**src/rtl/edge_pulse_array.sv**
```systemverilog
// N-channel debounced edge-to-pulse converter with global edge select and optional auto-repeat.
// Each channel: 2-flop synchroniser, stability-count debouncer, registered one-cycle strobe.
module edge_pulse_array #(
    parameter int N             = 18,
    parameter int DEBOUNCE      = 4,
    parameter int REPEAT_DELAY  = 0,
    parameter int REPEAT_PERIOD = 1
) (
    input  logic         clk,
    input  logic         reset,
    input  logic [N-1:0] in,
    input  logic [1:0]   mode,
    output logic [N-1:0] q,
    output logic [N-1:0] level,
    output logic         any
);

    localparam int DC_W   = (DEBOUNCE > 1) ? $clog2(DEBOUNCE) : 1;
    localparam int RC_MAX = (REPEAT_DELAY > REPEAT_PERIOD) ? REPEAT_DELAY : REPEAT_PERIOD;
    localparam int RC_W   = $clog2(RC_MAX + 1);
    localparam bit REPEAT_EN = (REPEAT_DELAY > 0);

    localparam logic [DC_W-1:0] DC_LAST   = DC_W'(DEBOUNCE - 1);
    localparam logic [RC_W-1:0] RC_DELAY  = RC_W'(REPEAT_DELAY);
    localparam logic [RC_W-1:0] RC_PERIOD = RC_W'(REPEAT_PERIOD);
    localparam logic [RC_W-1:0] RC_ONE    = RC_W'(1);

    logic [N-1:0] r_s1;
    logic [N-1:0] r_s2;
    logic [N-1:0] r_level;
    logic [N-1:0] r_q;
    logic         r_any;

    logic [N-1:0] w_flip;
    logic [N-1:0] w_rep;
    logic [N-1:0] w_q_next;
    logic         w_rise_ok;
    logic         w_fall_ok;

    assign w_rise_ok = (mode == 2'b00) || (mode == 2'b10);
    assign w_fall_ok = (mode == 2'b01) || (mode == 2'b10);

    genvar g;
    generate
        for (g = 0; g < N; g++) begin : g_ch
            logic [DC_W-1:0] r_dc;
            logic [RC_W-1:0] r_rc;

            assign w_flip[g] = (r_s2[g] != r_level[g]) && (r_dc == DC_LAST);
            // A fall flip cancels repeating, so it wins over a repeat due in the same cycle.
            assign w_rep[g]  = REPEAT_EN && r_level[g] && !w_flip[g] && (r_rc == RC_ONE);
            assign w_q_next[g] = (w_flip[g] && (r_s2[g] ? w_rise_ok : w_fall_ok))
                               || (w_rep[g] && w_rise_ok);

            always_ff @(posedge clk) begin
                if (reset) begin
                    r_dc <= '0;
                    r_rc <= '0;
                end else begin
                    if ((r_s2[g] == r_level[g]) || w_flip[g])
                        r_dc <= '0;
                    else
                        r_dc <= r_dc + DC_W'(1);

                    if (!REPEAT_EN)
                        r_rc <= '0;
                    else if (w_flip[g])
                        r_rc <= r_s2[g] ? RC_DELAY : '0;
                    else if (r_level[g] && (r_rc != '0))
                        r_rc <= (r_rc == RC_ONE) ? RC_PERIOD : (r_rc - RC_ONE);
                end
            end
        end
    endgenerate

    always_ff @(posedge clk) begin
        if (reset) begin
            r_s1    <= '0;
            r_s2    <= '0;
            r_level <= '0;
            r_q     <= '0;
            r_any   <= 1'b0;
        end else begin
            r_s1    <= in;
            r_s2    <= r_s1;
            r_level <= r_level ^ w_flip;
            r_q     <= w_q_next;
            r_any   <= |w_q_next;
        end
    end

    assign q     = r_q;
    assign level = r_level;
    assign any   = r_any;

endmodule

```
**config.mk**
```make
export PLATFORM = ihp-sg13g2
export DESIGN_NAME = edge_pulse_array
export DESIGN_NICKNAME = d
export VERILOG_FILES = /design/src/rtl/edge_pulse_array.sv
export SDC_FILE = /design/constraint.sdc
export NUM_CORES = 1
export LEC_CHECK = 0
export BUFFER_PORTS_ARGS = -buffer_cell sg13g2_buf_4
export CAP_MARGIN = 5
export CORE_ASPECT_RATIO = 0.75
export CORE_MARGIN = 20
export CORE_UTILIZATION = 57
export DETAILED_ROUTE_END_ITERATION = 8
export PLACE_DENSITY = 0.82
export RECOVER_POWER = 50
export SYNTH_ARGS = -nofsm -noshare
export SYNTH_HDL_FRONTEND = slang
export SYNTH_SLANG_ARGS = --single-unit
```
**constraint.sdc**
```tcl
create_clock -name clk -period 1.65 [get_ports clk]
set_clock_uncertainty 0.1 [all_clocks]
set_input_delay 0.33 -clock clk [delete_from_list [all_inputs] [get_ports clk]]
set_output_delay 0.33 -clock clk [all_outputs]
set_load 0.01 [all_outputs]
```
# After elaboration in Yosys (flattened, before gate mapping)
# Cells that the tools add are included.
# Widths: inputs -> output; s select.
# totals
reg_bits	109
# classes
addsub	18
n_eq_ne	56
n_mux	18
bitwise_logic	1
reduce_logical	76
# op_table
cell	count
$eq 2x2->1 const B	19
$add 2x1->2 const B	18
$logic_and 1x1->1	36
$reduce_or 2->1	18
$logic_or 1x1->1	20
$eq 1x1->1	18
$mux 1	18
$ne 1x1->1	18
$reduce_or 18->1	1
$xor 18x18->18	1
$eq 2x1->1 const B	1
$logic_not 2->1	1

# Depth between registers and ports, before layout
# Gate-level depths: netlist of the first run.
# logic_depth
ltp_word	5
depth_mapped	7
depth_no_buf	6

# Least setup slack after synthesis of the first run
# No wires, ideal clock.
# synth_timing
kind	input-to-reg
startpoint	input mode[0]
endpoint	register r_any, in the netlist any
setup_ps	126
t_arrival_ps	1133
required_time_ps	1424
slack_ps	291
stages	6
path_buffers	0
cell_sequence	xnor2_1 > nor3_1 > nor4_2 > and4_1 > and4_1 > a21oi_1
# synth_between
elab_chain_cells	5
elab_cells_between_ends	42
classes_between	2 x eq/ne; 18 x mux; 22 x reduce/logical
# synth_rtl
element	line_no	text
from (decl)	12	input logic [1:0] mode,
$eq 2x1->1 (tied with other cells)	41	assign w_fall_ok = (mode == 2'b01) || (mode == 2'b10);
$logic_or 1x1->1 (on tied branches)	41, 40	
$mux 1	52	assign w_q_next[g] = (w_flip[g] && (r_s2[g] ? w_rise_ok : w_fall_ok))
$logic_and 1x1->1	52	
$reduce_or 18->1 *	88	r_any <= |w_q_next;
to (signal assigned)	88	
to (decl)	32	logic r_any;
# Every way passes the cells marked *; elsewhere a longest branch is shown, timed or not.
# A chain may end at the register's enable or synchronous reset.

# Worst setup path after layout of the first run
# Same ends and word-level chain as after synthesis.

==> metrics.md, run 1 <==
| Metric | Value |
|---|---|
| Synth-to-Final Area Change | `29.8%` |
| CTS sink cnt | `109` |
| Fmax | `around 750 MHz` |
| Clock Latency Late Sink | `around 300 ps` |
| Max Cap Viol | `0` |
| R2r setup slk | `about 440 ps` |
| # port buffers | `58` |
| Yosys reg bits | `~110` |
| Crit path time final | `between 1000 and 1500 ps` |
| Seq/Total Area, Yosys | `roughly 65%` |
| Vias per cell | `5.08` |
| Metal3 routed WL | `5030 um` |
| Height of the die | `144 um` |
| GRT Util Overall | `6.88%` |
| Placer Congestion | `0.486` |
| Most frequent cell after synthesis | `dfrbpq_1` |
| DRC | `0` |
| Drt pass-1 iters | `4` |
| Cell variety after synth | `21` |
| Peak supply drop | `5130 uV` |
| Critical Path Source Type | `input pin` |
| HPWL after DPL | `a little under 10000 um` |
| Synth area leaders | `dfrbpq_1, nor2b_1, nand2b_1` |
| Wire length per cell | `a little over 20 um` |
| Synth Instances | `421` |
| Reg-to-Reg End | `any` |
| Rows | `26` |
| Initial Util | `approximately 61%` |
| DR iter-0 viols | `about 150` |
| Maximum clock path buffer count | `2` |
| Fin crit share | `80.3%` |
| Hold Fails Final Rpt | `0` |
| CTS root buffer | `buf_8` |
| Synth top area share | `64.6%` |
| Largest net degree at the start of global routing | `17` |
| Layout cell share with drive strength beyond 1 | `12.5%` |
| Crit-path slowest cell | `xnor2_1` |
| Synthesized area | `approximately 0.0083 mm2` |
| CTS Hold Bufs | `0` |
| Core ar. | `0.0136 mm2` |
| CTS Buf Count | `17` |
| Finished Cell Area | `0.0107 mm2` |
| Routed Antenna Nets | `0` |
| Post_cts resized | `0` |
| H-tree Lvls | `4` |
| RSZ-0062 raised after global routing | `false` |
| Leakage power | `257 nW` |
| Final Max Slew Viols | `0` |
| First-pass GRT wire length | `20400 um` |
| Worst hold path type | `input pin to register` |
| Crit path top cell by count | `and4_1` |
| Total Wirelength | `12800 um` |
| DP Cell Count | `596` |
| Post-synth top flop | `dfrbpq_1` |
| Clk slew on worst S/H paths | `about 30 ps` |
| Post-CTS Setup Bufs | `0` |
| Synth Area per Inst | `19.6 um2` |
| Vias in the first global route | `3227` |
| Initial antenna violation count | `0` |
| Slew @ Worst Pin | `317 ps` |
| Worst endpoint required time | `1730 ps` |
| Max-fanout violation count | `1` |
| FF-to-FF path depth | `6` |
| Hold Path Sink | `r_s1[15]` |
| Gr ovfl total | `0` |
| Hold Crit Depth | `2` |
| Worst-path maximum fanout | `8` |
| CTS tree | `done` |
| # Taps | `0` |
| DP Worst Slack | `80.6 ps` |
| Post-synth top cells | `dfrbpq_1, nor2b_1, nand2b_1` |
| Setup violators final | `0` |
| Die area | `0.0258 mm2` |
| Die X | `179 um` |
| Top-Level Pins | `59` |
| Slew headroom | `between 80% and 90%` |
| Final Power | `between 5 and 6 mW` |
| Synth area leader | `dfrbpq_1` |
| Cell Area, Placed | `0.00997 mm2` |
| Status | `finished, violations left` |
| Layout Nets | `around 640` |
| Reg-to-reg critical path startpoint | `level[14]` |
| Setup crit end kind | `register` |
| Routed via count | `3128` |
| Fillers | `545` |
| Failing checks | `max-fanout violations` |
| HP Start | `in[15]` |
| Power Density | `558 mW/mm2` |
| DR WL Metal4 | `approximately 280 um` |
| Slowest cell delay on critical path | `270 ps` |
| Metal2 wire length | `7450 um` |
| Setup TNS | `0 ps` |
| Post-route setup slack | `~320 ps` |
| CP Data Arrival Time | `about 1400 ps` |
| CP Cell Sequence | `buf_4 -> xnor2_1 -> nor3_1 -> nor4_2 -> and4_1 -> and4_1 -> a21oi_1` |
| Warnings, synthesis | `1` |
| Crit Path Category | `input pin to register` |
| Antenna diodes | `0` |
| Non-Filler Instances | `616` |
==> worst max-delay path, delay by kind of cell <==
kind                      cells  cell delay, ps
buffers and inverters         1              80
AOI/OAI and AO/OA             1              60
xor gates and xnor gates      1             270
and+or+nand+nor               4             670
==> area by class of cell <==
type	instances	area [um2]	area share, %
clock buffer	17	749	6.98
sequential	109	5340	49.8
timing repair buffer	81	1020	9.49
tie	109	791	7.37
clock inverter	3	16.3	0.152
multi-input combinational	297	2820	26.2
==> metal layers <==
metal	up-vias	track usage, %	part of all wire (%)
Metal1	1745	-	-
Metal2	1333	18.1	58
Metal3	50	10.1	39
Metal4	0	0.0851	2.2
Metal5	-	0	0
==> how the worst max path moves through the flow <==
stage                     slack, ps   to    start  cells after the start
after floorplan                 290  any  mode[0]                      6
after global placement          110  any  mode[0]                      7
after detailed placement         80  any  mode[0]                      7
after CTS                       360  any  mode[0]                      7
after global routing            270  any  mode[0]                      7
final                           320  any  mode[0]                      7
==> cells in the final DEF, fill, tap and decap left out, types with 18 or more instances in the layout <==
| master | netlist | layout |
|---|---|---|
| a21oi_1 | 34 | 34 |
| and2_1 | 18 | 18 |
| buf_1 | 14 | 23 |
| buf_4 | 0 | 57 |
| dfrbpq_1 | 109 | 109 |
| nand2_1 | 31 | 31 |
| nand2b_1 | 43 | 43 |
| nor2_1 | 25 | 25 |
| nor2b_1 | 60 | 60 |
| nor3_1 | 20 | 20 |
| tiehi | 1 | 109 |
==> registers in the layout (all words and copies together) (netlist names) <==
register,cells
r_s2,18
g_ch.r_dc,36
level,18
q,18
r_s1,18
any,1
==> report_power, final <==
part | total, mW | switching, mW | internal, mW
registers | 3.65 | 0.0195 | 3.63
logic | 0.164 | 0.0900 | 0.0741
clock network | 2.17 | 0.713 | 1.46
==> cells by family (layout without fill, tap and decap cells) <==
| logic type | count (synthesis) | in the layout | synth area share [%] |
|---|---|---|---|
| compound gates | 45 | 45 | 5.00 |
| xor+xnor | 24 | 24 | 4.22 |
| buf+inv | 14 | 101 | 1.23 |
| flops | 109 | 109 | 64.6 |
| mux | 4 | 4 | 0.878 |
| other cells | 1 | 109 | 0.0878 |
| simple gates | 224 | 224 | 24.0 |
==> through the flow <==
step | hold WS, ps | utilization [%]
final | 83.0 | 78.7
after global routing | 59.0 | 78.7
after CTS | 71.9 | 78.8
after detailed placement | 149 | 73.2
after global placement | 148 | 73.2
after floorplan | 146 | -
Power figures use the tool's default switching activity.
==> inputs of run 2 (changes only) <==
clock period = 1.3 ns   (was 1.65 ns; I/O delays follow)
==> metrics.md, run 2 (same netlist as run 1, synthesis figures left out) <==
| Metric | Value |
|---|---|
| Status | `finished, violations left (unchanged)` |
| Failing checks | `max-fanout violations (unchanged)` |
| Finished Cell Area | `0.0110 mm2 (was 0.0107 mm2)` |
| CTS tree | `done (unchanged)` |
| Fin crit share | `93.2%` |
| Wire length per cell | `20.8 um (was 20.7 um)` |
| R2r setup slk | `90 ps (was 440 ps)` |
| Maximum clock path buffer count | `2 (unchanged)` |
| Setup violators final | `0 (unchanged)` |
| Antenna diodes | `0 (unchanged)` |
| Final Power | `7.62 mW (was 5.98 mW)` |
| Power Density | `694 mW/mm2 (was 558 mW/mm2)` |
| DP Worst Slack | `-260 ps (was 80.6 ps)` |
| Crit path time final | `~1200 ps` |
| Most frequent cells in the layout | `dfrbpq_1, tiehi, nor2b_1, buf_4, nand2b_1 (unchanged)` |
| GRT Util Overall | `7.14% (was 6.88%)` |
| Hold Crit Depth | `2 (unchanged)` |
| Worst hold path type | `input pin to register (unchanged)` |
| # Taps | `0 (unchanged)` |
| Post-route setup slack | `88.2 ps (was 325 ps)` |
| First-pass GRT wire length | `21200 um (was 20400 um)` |
| DRC | `0 (unchanged)` |
| Largest net degree at the start of global routing | `17 (unchanged)` |
| Die X | `179 um (unchanged)` |
| Routed Antenna Nets | `0 (unchanged)` |
| Top-Level Pins | `59 (unchanged)` |
| Worst endpoint required time | `1370 ps (was 1730 ps)` |
| Critical Path Source Type | `register (was input pin)` |
| RSZ-0062 raised after global routing | `false (unchanged)` |
| CP Data Arrival Time | `1280 ps (was 1400 ps)` |
| H-tree Lvls | `4 (unchanged)` |
| Initial Util | `60.6% (unchanged)` |
| Vias in the first global route | `3320 (was 3227)` |
| Max FFs per register | `36 (unchanged)` |
| Setup crit end kind | `register (unchanged)` |
| DR iter-0 viols | `176 (was 147)` |
| Rows | `26 (unchanged)` |
| Height of the die | `144 um (unchanged)` |
| Leakage power | `255 nW (was 257 nW)` |
| Fmax | `825 MHz` |
| Hold Path Sink | `r_s1[15] (unchanged)` |
| CP Launch Point | `g_ch[16].r_dc[0] (was mode[0])` |
| Layout cell share with drive strength beyond 1 | `12.0% (was 12.5%)` |
| Final Max Slew Viols | `0 (unchanged)` |
| Hold Fails Final Rpt | `0 (unchanged)` |
| Reg with most FFs | `g_ch.r_dc (unchanged)` |
| Slew @ Worst Pin | `231 ps (was 317 ps)` |
| Drt pass-1 iters | `4 (unchanged)` |
| HPWL after DPL | `10100 um (was 9750 um)` |
| CTS sink cnt | `109 (unchanged)` |
| Reg-to-reg critical path startpoint | `g_ch[16].r_dc[0] (was level[14])` |
| Max-fanout violation count | `1 (unchanged)` |
| Max Cap Viol | `0 (unchanged)` |
| Vias per cell | `5.00 (was 5.08)` |
| Cell Area, Placed | `0.0101 mm2 (was 0.00997 mm2)` |
| Core ar. | `0.0136 mm2 (unchanged)` |
| HP Start | `in[15] (unchanged)` |
| Total Wirelength | `13400 um (was 12800 um)` |
| Die area | `0.0258 mm2 (unchanged)` |
| Clock Latency Late Sink | `290 ps (was 300 ps)` |
| Initial antenna violation count | `0 (unchanged)` |
| Synth-to-Final Area Change | `32.9% (was 29.8%)` |
| Clk slew on worst S/H paths | `30 ps (about the same)` |
| Peak supply drop | `28900 uV (was 5130 uV)` |
| CTS Buf Count | `17 (unchanged)` |
| Routed via count | `3212 (was 3128)` |
| Placer Congestion | `0.486 (unchanged)` |
| Slew headroom | `90.8% (was 87.3%)` |
| Gr ovfl total | `0 (unchanged)` |
| # port buffers | `58 (unchanged)` |
| FF-to-FF path depth | `6 (unchanged)` |
| Layout Nets | `663 (was 637)` |
| Crit Path Category | `register to register (was input pin to register)` |
| Reg-to-Reg End | `any (unchanged)` |
| Worst-path maximum fanout | `4 (was 8)` |
| CTS root buffer | `buf_8 (unchanged)` |
## run 2: final cells by class
type,instances,area (um2)
sequential,109,5340
multi-input combinational,297,2820
fill,476,2650
timing repair buffer,107,1270
tie,109,791
clock buffer,17,749
clock inverter,3,16.3
## run 2: how the worst max path moves through the flow
stage | endpoint | slack (ps)
after floorplan | any | 10
after global placement | any | -160
after detailed placement | any | -260
after CTS | any | 30
after global routing | any | 30
final | any | 90
## run 2: power by group
group	internal [mW]	switching, mW
clock network	1.85	0.910
registers	4.61	0.0250
logic	0.111	0.122
total	6.57	1.06
## run 2: metrics by stage
stage	util, %	hold slack [ps]	TNS (ps)	instances
finish	80.6	16.5	0	642
floorplan	-	146	0	529
CTS	80.0	3.08	0	637
detailed placement	74.2	150	-275	616
global placement	74.2	148	-156	616
global route	80.6	0.921	0	642
## run 2: what timing repair did
| action | 4_1_cts | 5_1_grt |
|---|---|---|
| setup buffers | 0 | 1 |
| endpoints found under the hold margin | 1 | 4 |
| resized for setup | 0 | 1 |
| hold buffers | 1 | 4 |
| setup endpoints to repair | 0 | 1 |
## run 2: worst max-delay path, stage by stage, from the launching register on
cell and delay (ps):
dfrbpq_1 210, nand2_1 110, nor3_1 90, nor4_2 160, and4_1 200, and4_1 170, a21oi_1 60
## run 2: metal layers
metal / wire length (um) / up-vias / GRT usage, %
Metal1: - / 1809 / -
Metal2: 7910 / 1353 / 18.8
Metal3: 5120 / 50 / 10.4
Metal4: 356 / 0 / 0.136
Metal5: 0 / - / 0
==> inputs of run 3 (changes only) <==
CAP_MARGIN = unset   (was 5)
CORE_UTILIZATION = 50   (was 57)
PLACE_DENSITY = 0.73   (was 0.82)
==> metrics.md, run 3 (same netlist as run 1, synthesis figures left out) <==
| Metric | Value |
|---|---|
| Die area | `0.0285 mm2 (was 0.0258 mm2)` |
| Layout Nets | `661 (was 663)` |
| Layout cell share with drive strength beyond 1 | `12.5% (was 12.0%)` |
| Slew headroom | `91.1% (was 90.8%)` |
| Worst endpoint required time | `1380 ps (was 1370 ps)` |
| DRC | `0 (unchanged)` |
| DP Cell Count | `614 (was 616)` |
| CP Data Arrival Time | `1280 ps (about the same)` |
| Crit path max-delay family | `simple AND/OR/NAND/NOR gates (unchanged)` |
| Synth-to-Final Area Change | `33.0% (was 32.9%)` |
| Worst-path maximum fanout | `4 (unchanged)` |
| Leakage power | `368 nW (was 255 nW)` |
| Fin crit share | `92.8% (was 93.2%)` |
| Setup crit end kind | `register (unchanged)` |
| Hold Fails Final Rpt | `0 (unchanged)` |
| Drt pass-1 iters | `4 (unchanged)` |
| Placer Congestion | `0.520 (was 0.486)` |
| Peak supply drop | `8290 uV (was 28900 uV)` |
| Non-Filler Instances | `640 (was 642)` |
| CTS Hold Bufs | `1 (unchanged)` |
| Total Wirelength | `12600 um (was 13400 um)` |
| CP bufs+invs | `0 (unchanged)` |
| Finished Cell Area | `0.0110 mm2 (about the same)` |
| Setup TNS | `0 ps (unchanged)` |
| Gr ovfl total | `0 (unchanged)` |
| First-pass GRT wire length | `20500 um (was 21200 um)` |
| Slowest cell delay on critical path | `210 ps (about the same)` |
| Vias in the first global route | `3269 (was 3320)` |
| Maximum clock path buffer count | `2 (unchanged)` |
| CTS root buffer | `buf_8 (unchanged)` |
| Final Max Slew Viols | `0 (unchanged)` |
| Failing checks | `max-fanout violations (unchanged)` |
| Setup violators final | `0 (unchanged)` |
| # Taps | `0 (unchanged)` |
| Hold slack | `17.9 ps (was 16.5 ps)` |
| RSZ-0062 raised after global routing | `false (unchanged)` |
| CTS sink cnt | `109 (unchanged)` |
| Post-route setup slack | `93.3 ps (was 88.2 ps)` |
| Antenna diodes | `0 (unchanged)` |
| Vias per cell | `4.90 (was 5.00)` |
| Clock Latency Late Sink | `300 ps (was 290 ps)` |
| Max FFs per register | `36 (unchanged)` |
| H-tree Lvls | `4 (unchanged)` |
| Routed Antenna Nets | `0 (unchanged)` |
| Largest net degree at the start of global routing | `17 (unchanged)` |
| Power Density | `693 mW/mm2 (was 694 mW/mm2)` |
| Rows | `28 (was 26)` |
| Most frequent cells in the layout | `dfrbpq_1, tiehi, nor2b_1, buf_4, nand2b_1 (unchanged)` |
| Status | `finished, violations left (unchanged)` |
| Initial antenna violation count | `0 (unchanged)` |
| # port buffers | `58 (unchanged)` |
| Top-Level Pins | `59 (unchanged)` |
| HPWL after DPL | `9790 um (was 10100 um)` |
| GRT Util Overall | `6.18% (was 7.14%)` |
| Cell Area, Placed | `0.0101 mm2 (about the same)` |
| Max Cap Viol | `0 (unchanged)` |
| Max-fanout violation count | `1 (unchanged)` |
| CTS Buf Count | `17 (unchanged)` |
| Crit Path Category | `register to register (unchanged)` |
| Post-CTS Setup Bufs | `0 (unchanged)` |
| Slew @ Worst Pin | `223 ps (was 231 ps)` |
| Crit path time final | `1210 ps (about the same)` |
| Crit-path slowest cell | `dfrbpq_1 (unchanged)` |
| DR iter-0 viols | `218 (was 176)` |
| DP Worst Slack | `-124 ps (was -260 ps)` |
| Wire length per cell | `19.7 um (was 20.8 um)` |
| Critical Path Source Type | `register (unchanged)` |
| Worst hold path type | `input pin to register (unchanged)` |
| CTS tree | `done (unchanged)` |
| Height of the die | `151 um (was 144 um)` |
| Post_cts resized | `0 (unchanged)` |
| Fmax | `829 MHz (was 825 MHz)` |
| Initial Util | `52.8% (was 60.6%)` |
| Clk slew on worst S/H paths | `30 ps (about the same)` |
| Crit path top cell by count | `and4_1 (unchanged)` |
| CP Cell Sequence | `nand2b_1 -> nor3_1 -> nor4_2 -> and4_1 -> and4_1 -> a21oi_1 (was nand2_1 -> nor3_1 -> nor4_2 -> and4_1 -> and4_1 -> a21oi_1)` |
| Routed via count | `3138 (was 3212)` |
| Core ar. | `0.0156 mm2 (was 0.0136 mm2)` |
| Reg with most FFs | `g_ch.r_dc (unchanged)` |
| Die X | `188 um (was 179 um)` |
[run 3: per-stage QoR]
step	utilization, %	total power [mW]
floorplan	-	4.80
global placement	64.8	4.88
detailed placement	64.8	4.89
CTS	69.8	7.66
global route	70.3	7.82
finish	70.3	7.62
[run 3: path summary, 6_finish.rpt]
path         cells after the start        to  slack [ps]       from
min reg2reg                      1   r_s2[8]         150    r_s1[8]
min                              2  r_s1[11]          20     in[11]
max reg2reg                      6       any          90  level[16]
max                              6       any          90  level[16]
[run 3: layout make-up]
type / instances / area [um2]
timing repair buffer: 105 / 1280
fill: 695 / 4650
clock buffer: 17 / 749
clock inverter: 3 / 16.3
multi-input combinational: 297 / 2820
tie: 109 / 791
sequential: 109 / 5340
[run 3: report_power, final]
group / switching [mW] / internal, mW / total [mW]
clock: 0.905 / 1.85 / 2.75
sequential: 0.0234 / 4.61 / 4.63
combinational: 0.117 / 0.114 / 0.232
total: 1.05 / 6.57 / 7.62
[run 3: routing by layer]
layer   vias to the layer above  wire length (um)  global-route usage (%)
Metal1                     1800                 -                       -
Metal2                     1302              7200                    15.8
Metal3                       36              5270                    9.56
Metal4                        0               140                  0.0310
Metal5                        -                 0                       0
[run 3: worst reg2reg max path: stages, from the launching register on]
cell and delay [ps]:
dfrbpq_1 210, nand2b_1 120, nor3_1 60, nor4_2 140, and4_1 210, and4_1 180, a21oi_1 60
